## src/rtl/fwd_hazard_if.sv

```systemverilog
// ID-stage <-> forwarding/hazard unit bundle: the instruction in ID plus the
// resulting operand selects, stall request and stall-cycle count.
interface fwd_hazard_if #(
  parameter int DEPTH = 2,
  parameter int CNT_W = 32
);
  localparam int SEL_W = $clog2(DEPTH + 1);

  logic [31:0]      inst_id;
  logic             flush;
  logic             stall_ext;
  logic [SEL_W-1:0] rs1_sel;
  logic [SEL_W-1:0] rs2_sel;
  logic             stall_id;
  logic [CNT_W-1:0] stall_cnt;

  modport master (
    output inst_id, flush, stall_ext,
    input  rs1_sel, rs2_sel, stall_id, stall_cnt
  );

  modport slave (
    input  inst_id, flush, stall_ext,
    output rs1_sel, rs2_sel, stall_id, stall_cnt
  );
endinterface

```

## src/rtl/fwd_hazard_unit.sv

```systemverilog
// Forwarding source select and load-use stall for the ID stage, backed by a
// DEPTH-entry shift pipeline of in-flight destination tags.
module fwd_src_match #(
  parameter int DEPTH    = 2,
  parameter int LOAD_LAT = 1,
  parameter int SEL_W    = 2
) (
  input  logic [4:0]            rs,
  input  logic                  used,
  input  logic [DEPTH-1:0]      tag_vld,
  input  logic [DEPTH-1:0]      tag_ld,
  input  logic [DEPTH-1:0][4:0] tag_rd,
  output logic [SEL_W-1:0]      sel,
  output logic                  hazard
);
  // Walk oldest to youngest so the youngest matching stage has the final say.
  always_comb begin
    sel    = '0;
    hazard = 1'b0;
    if (used && rs != 5'd0) begin
      for (int k = DEPTH - 1; k >= 0; k--) begin
        if (tag_vld[k] && tag_rd[k] == rs) begin
          hazard = tag_ld[k] && (k < LOAD_LAT);
          sel    = hazard ? '0 : SEL_W'(k + 1);
        end
      end
    end
  end
endmodule

module fwd_hazard_unit #(
  parameter int DEPTH    = 2,
  parameter int LOAD_LAT = 1,
  parameter int CNT_W    = 32
) (
  input  logic          clk,
  input  logic          rst,
  fwd_hazard_if.slave   hif
);
  localparam int SEL_W = $clog2(DEPTH + 1);

  localparam logic [6:0] OP_LUI       = 7'b0110111;
  localparam logic [6:0] OP_AUIPC     = 7'b0010111;
  localparam logic [6:0] OP_JAL       = 7'b1101111;
  localparam logic [6:0] OP_JALR      = 7'b1100111;
  localparam logic [6:0] OP_BRANCH    = 7'b1100011;
  localparam logic [6:0] OP_LOAD      = 7'b0000011;
  localparam logic [6:0] OP_STORE     = 7'b0100011;
  localparam logic [6:0] OP_ARI_ITYPE = 7'b0010011;
  localparam logic [6:0] OP_ARI_RTYPE = 7'b0110011;
  localparam logic [6:0] OP_CSR       = 7'b1110011;

  typedef struct packed {
    logic       valid;
    logic [4:0] rd;
    logic       is_load;
  } tag_t;

  tag_t [DEPTH-1:0]  tag_q, tag_d;
  logic [CNT_W-1:0]  cnt_q, cnt_d;

  logic [6:0]        opc;
  logic [4:0]        rd;
  logic              has_rd;
  logic [1:0]        used;
  logic [1:0][4:0]   rs;
  logic [1:0][SEL_W-1:0] sel;
  logic [1:0]        haz;
  tag_t              dec_tag;
  logic [DEPTH-1:0]      tag_vld, tag_ld;
  logic [DEPTH-1:0][4:0] tag_rd;
  logic              stall;

  always_comb begin
    opc    = hif.inst_id[6:0];
    rd     = hif.inst_id[11:7];
    rs[0]  = hif.inst_id[19:15];
    rs[1]  = hif.inst_id[24:20];
    has_rd = 1'b0;
    unique case (opc)
      OP_LUI, OP_AUIPC, OP_JAL, OP_JALR, OP_LOAD,
      OP_ARI_RTYPE, OP_ARI_ITYPE, OP_CSR: has_rd = (rd != 5'd0);
      default:                            has_rd = 1'b0;
    endcase
    used[0] = !(opc == OP_LUI || opc == OP_AUIPC || opc == OP_JAL);
    used[1] = (opc == OP_ARI_RTYPE || opc == OP_STORE || opc == OP_BRANCH);
    dec_tag = '{valid: has_rd, rd: rd, is_load: (opc == OP_LOAD)};
    for (int k = 0; k < DEPTH; k++) begin
      tag_vld[k] = tag_q[k].valid;
      tag_ld[k]  = tag_q[k].is_load;
      tag_rd[k]  = tag_q[k].rd;
    end
  end

  for (genvar i = 0; i < 2; i++) begin : g_src
    fwd_src_match #(
      .DEPTH(DEPTH), .LOAD_LAT(LOAD_LAT), .SEL_W(SEL_W)
    ) u_match (
      .rs(rs[i]), .used(used[i]),
      .tag_vld(tag_vld), .tag_ld(tag_ld), .tag_rd(tag_rd),
      .sel(sel[i]), .hazard(haz[i])
    );
  end

  assign stall = (haz[0] | haz[1]) & ~hif.flush & ~rst;

  // A stalled or flushed ID instruction must not be seen downstream, so a bubble enters EX.
  always_comb begin
    tag_d = tag_q;
    cnt_d = cnt_q;
    if (!hif.stall_ext) begin
      for (int k = 1; k < DEPTH; k++) tag_d[k] = tag_q[k-1];
      tag_d[0] = (hif.flush || stall) ? '0 : dec_tag;
      if (stall) cnt_d = cnt_q + CNT_W'(1);
    end
  end

  always_ff @(posedge clk) begin
    if (rst) begin
      tag_q <= '0;
      cnt_q <= '0;
    end else begin
      tag_q <= tag_d;
      cnt_q <= cnt_d;
    end
  end

  assign hif.rs1_sel   = sel[0];
  assign hif.rs2_sel   = sel[1];
  assign hif.stall_id  = stall;
  assign hif.stall_cnt = cnt_q;
endmodule

```

## src/flat_wrapper.sv

```systemverilog
// flat-port wrapper written by rule: the top's interface ports become plain ports
module fwd_hazard_unit_flat 
#(
  parameter int DEPTH    = 2,
  parameter int LOAD_LAT = 1,
  parameter int CNT_W    = 32
)
  (clk, rst, hif_inst_id, hif_flush, hif_stall_ext, hif_rs1_sel, hif_rs2_sel, hif_stall_id, hif_stall_cnt);
  fwd_hazard_if #(.DEPTH(DEPTH), .CNT_W(CNT_W)) hif_i ();
  input  logic clk;
  input  logic rst;
  input wire logic [$bits(hif_i.inst_id)-1:0] hif_inst_id;
  input wire logic [$bits(hif_i.flush)-1:0] hif_flush;
  input wire logic [$bits(hif_i.stall_ext)-1:0] hif_stall_ext;
  output wire logic [$bits(hif_i.rs1_sel)-1:0] hif_rs1_sel;
  output wire logic [$bits(hif_i.rs2_sel)-1:0] hif_rs2_sel;
  output wire logic [$bits(hif_i.stall_id)-1:0] hif_stall_id;
  output wire logic [$bits(hif_i.stall_cnt)-1:0] hif_stall_cnt;
  assign hif_i.inst_id = hif_inst_id;
  assign hif_i.flush = hif_flush;
  assign hif_i.stall_ext = hif_stall_ext;
  assign hif_rs1_sel = hif_i.rs1_sel;
  assign hif_rs2_sel = hif_i.rs2_sel;
  assign hif_stall_id = hif_i.stall_id;
  assign hif_stall_cnt = hif_i.stall_cnt;
  fwd_hazard_unit #(.DEPTH(DEPTH), .LOAD_LAT(LOAD_LAT), .CNT_W(CNT_W)) u_core (.clk(clk), .rst(rst), .hif(hif_i));
endmodule
```

## config.mk

```make
export PLATFORM = ihp-sg13g2
export DESIGN_NAME = fwd_hazard_unit_flat
export DESIGN_NICKNAME = d
export VERILOG_FILES = /design/src/rtl/fwd_hazard_if.sv /design/src/rtl/fwd_hazard_unit.sv /design/src/flat_wrapper.sv
export SDC_FILE = /design/constraint.sdc
export NUM_CORES = 1
export LEC_CHECK = 0
export BUFFER_PORTS_ARGS = -buffer_cell sg13g2_buf_4
export CAP_MARGIN = 25
export CORE_MARGIN = 17
export CORE_UTILIZATION = 60
export CTS_CLUSTER_SIZE = 6
export DETAILED_ROUTE_END_ITERATION = 10
export PLACE_DENSITY = 0.85
export SYNTH_ARGS = -nofsm -noshare
export SYNTH_HDL_FRONTEND = slang
export SYNTH_SLANG_ARGS = --single-unit
```

## constraint.sdc

```tcl
create_clock -name clk -period 3.55 [get_ports clk]
set_input_delay 0.5325 -clock clk [delete_from_list [all_inputs] [get_ports clk]]
set_output_delay 0.5325 -clock clk [all_outputs]
set_load 0.03 [all_outputs]
```

==> out/qor.txt <==
row count: 24
Max stage delay on crit path: 0.31 ns
endpoints failing hold: 0
final setup violation count: 0
Critical-path top delay cell: nor2_1
I/O pin cnt: 73
ant diodes: 0
CTS tree: built
routed via count: 2659
Avg WL per Cell: 22.18 µm
cts hold-fix bufs: 0
Mapped Area: 0.005225 mm²
Ys Warns: 1
final wirelength: 10310 µm
Mapped Cells: 343
power consumption: 0.9582 mW
status: finished clean
CTS Sinks: 45
initial core utilization: 62.18%
antenna violations before repair: 0
nets: 500
crit-path cells: buf_4 > nor2_1 > nand4_1 > nor4_1 > a21oi_1 > nor2_1 > buf_4
final setup margin: 1.057 ns
max-cap violations: 0
worst-margin pin slew: 0.3439 ns
Layout area overhead: 26.53%
Min Hold Slack: 0.3298 ns
post-CTS sizing: 0
Post-DP HPWL: 8285 µm
PD cells: 144.9 mW/mm²
Reg clk slew, reported paths: 0.05 ns
RSZ-0062 raised after global routing: no
critical path class: input pin to output port
Final GP Congestion: 0.4962
well tap count: 0
number of I/O port buffers: 62
chip height: 127.3 µm
share of layout cells above drive strength 1: 15.70%
Setup crit start kind: input pin
Root Driver: buf_4
Syn Area/Cell: 15.23 µm²
first-pass GRT wire length: 16310 µm
critical path data required time: 3.02 ns
number of global-route vias before repair: 2621
period utilisation layout: 70.22%
post-synthesis cell type count: 28
min Tclk post-route: 2.493 ns
register area share after synthesis: 42.19%
initial drt markers: 139
number of detailed-route iterations in the first pass: 4
drt drc: 0
Die ar.: 0.01621 mm²
Max FO, Critical Path: 7
VDD IR max: 0.001057 V
hold crit path type: flop to flop
CTS Buffer Depth: 2
slew margin rel.: 86.29%
CTS buffer count: 9
leakage power: 148.2 nW
Max Clock Skew: 0.006593 ns
total global-route track usage: 8.985%
Max Transition Viols Final: 0
aggregate global routing overflow: 0
core area: 0.008404 mm²
Max Freq: 401.2 MHz
# fillers: 384
largest net degree at the start of global routing: 9
flops & latches, synth: 45
Routed Antenna Nets: 0
max-fanout violation count: 0
WP data arrival: 1.96 ns
Die Width: 127.3 µm
crit end category: output port
clock latency on the worst-skew pair: 0.23 ns
post-DR vias/cell: 5.718
setup repair bufs after CTS: 0
post-placement setup slack: 1.058 ns
setup TNS: 0 ns
CTS H-tree lvls: 3
-- worst max-delay path: cells and delay by family --
kind                   cells  cell delay (ns)
AO/OA/AOI/OAI              1             0.23
AND/OR/NAND/NOR            4             0.91
buffers and inverters      2             0.28
-- per-stage QoR --
stage | std cells | util (%) | area, µm²
floorplan | 387 | - | 5545
finish | 465 | 78.67 | 6612
detailed placement | 453 | 76.92 | 6465
CTS | 465 | 78.67 | 6612
global route | 465 | 78.67 | 6612
global placement | 453 | 76.92 | 6465
-- power by group --
group          internal, mW  switching [mW]  total [mW]
registers             0.688         0.00308       0.691
logic                0.0285          0.0348      0.0633
clock network        0.0956           0.108       0.204
total                 0.812           0.146       0.958
-- logic make-up after synthesis --
logic type      count (synthesis)  synth area share, %
mux                            32                11.11
flops                          45                42.19
simple gates                  185                32.26
other cells                     1               0.1389
xor+xnor                       20                5.556
buf+inv                        38                4.861
compound gates                 22                3.887
-- path summary, 6_finish.rpt --
path | from | end | slack (ns) | cells after the start
worst max-delay path | hif_inst_id[2] | hif_stall_id | 1.06 | 7
worst min-delay path | u_core.tag_ld[0] | u_core.tag_ld[0] | 0.33 | 2
worst max register to register | u_core.tag_q[4] | u_core.hif.stall_cnt[22] | 1.50 | 9
worst min register to register | u_core.tag_ld[0] | u_core.tag_ld[0] | 0.33 | 2
-- cell usage in the layout, fill, tap and decap left out --
master / instances
nand4_1: 12
nor2b_1: 23
and3_1: 2
or3_1: 1
and4_1: 1
a21oi_1: 10
o21ai_1: 10
nand3_1: 20
dfrbpq_1: 45
or2_1: 3
xnor2_1: 8
xor2_1: 12
mux2_1: 32
nor3_1: 19
tiehi: 45
nand3b_1: 2
nor4_1: 23
inv_1: 20
buf_4: 71
and2_1: 2
or4_1: 2
buf_1: 25
nor4_2: 2
a22oi_1: 2
nand2b_1: 9
nand2_1: 16
nor2_1: 48
-- synth_stat cells --
master	n	area share (%)
nand3_1	20	3.5
and4_1	1	0.28
buf_4	1	0.28
nand3b_1	2	0.49
inv_1	17	1.8
and2_1	2	0.35
mux2_1	32	11
a22oi_1	2	0.42
dfrbpq_1	45	42
nand2b_1	9	1.6
xnor2_1	8	2.2
nor2b_1	23	4.0
nor3_1	19	3.3
nor2_1	48	6.7
nor4_2	2	0.83
buf_1	19	2.6
nand4_1	12	2.5
and3_1	2	0.49
buf_2	1	0.17
o21ai_1	10	1.7
tiehi	1	0.14
nor4_1	23	4.8
or3_1	1	0.24
nand2_1	16	2.2
or4_1	2	0.56
a21oi_1	10	1.7
or2_1	3	0.52
xor2_1	12	3.3
-- cell type report --
type	count	area (µm²)	area share (%)
clock buffer	9	130.6	1.976
clock inverter	3	16.33	0.2470
inverter	17	92.53	1.400
multi-input combinational	259	2760	41.74
sequential	45	2205	33.34
tie	45	326.6	4.940
timing repair buffer	87	1081	16.36
-- routing by layer --
layer   GRT usage (%)  wire, µm
Metal5              0         0
Metal4         0.4122       419
Metal3          12.96      4046
Metal2          23.94      5846
-- sequential cells by signal, summed over array words and instances (netlist names) --
name,cells
u_core.tag_ld,1
u_core.tag_q,12
u_core.hif.stall_cnt,32
(Power assumes the default switching activity.)
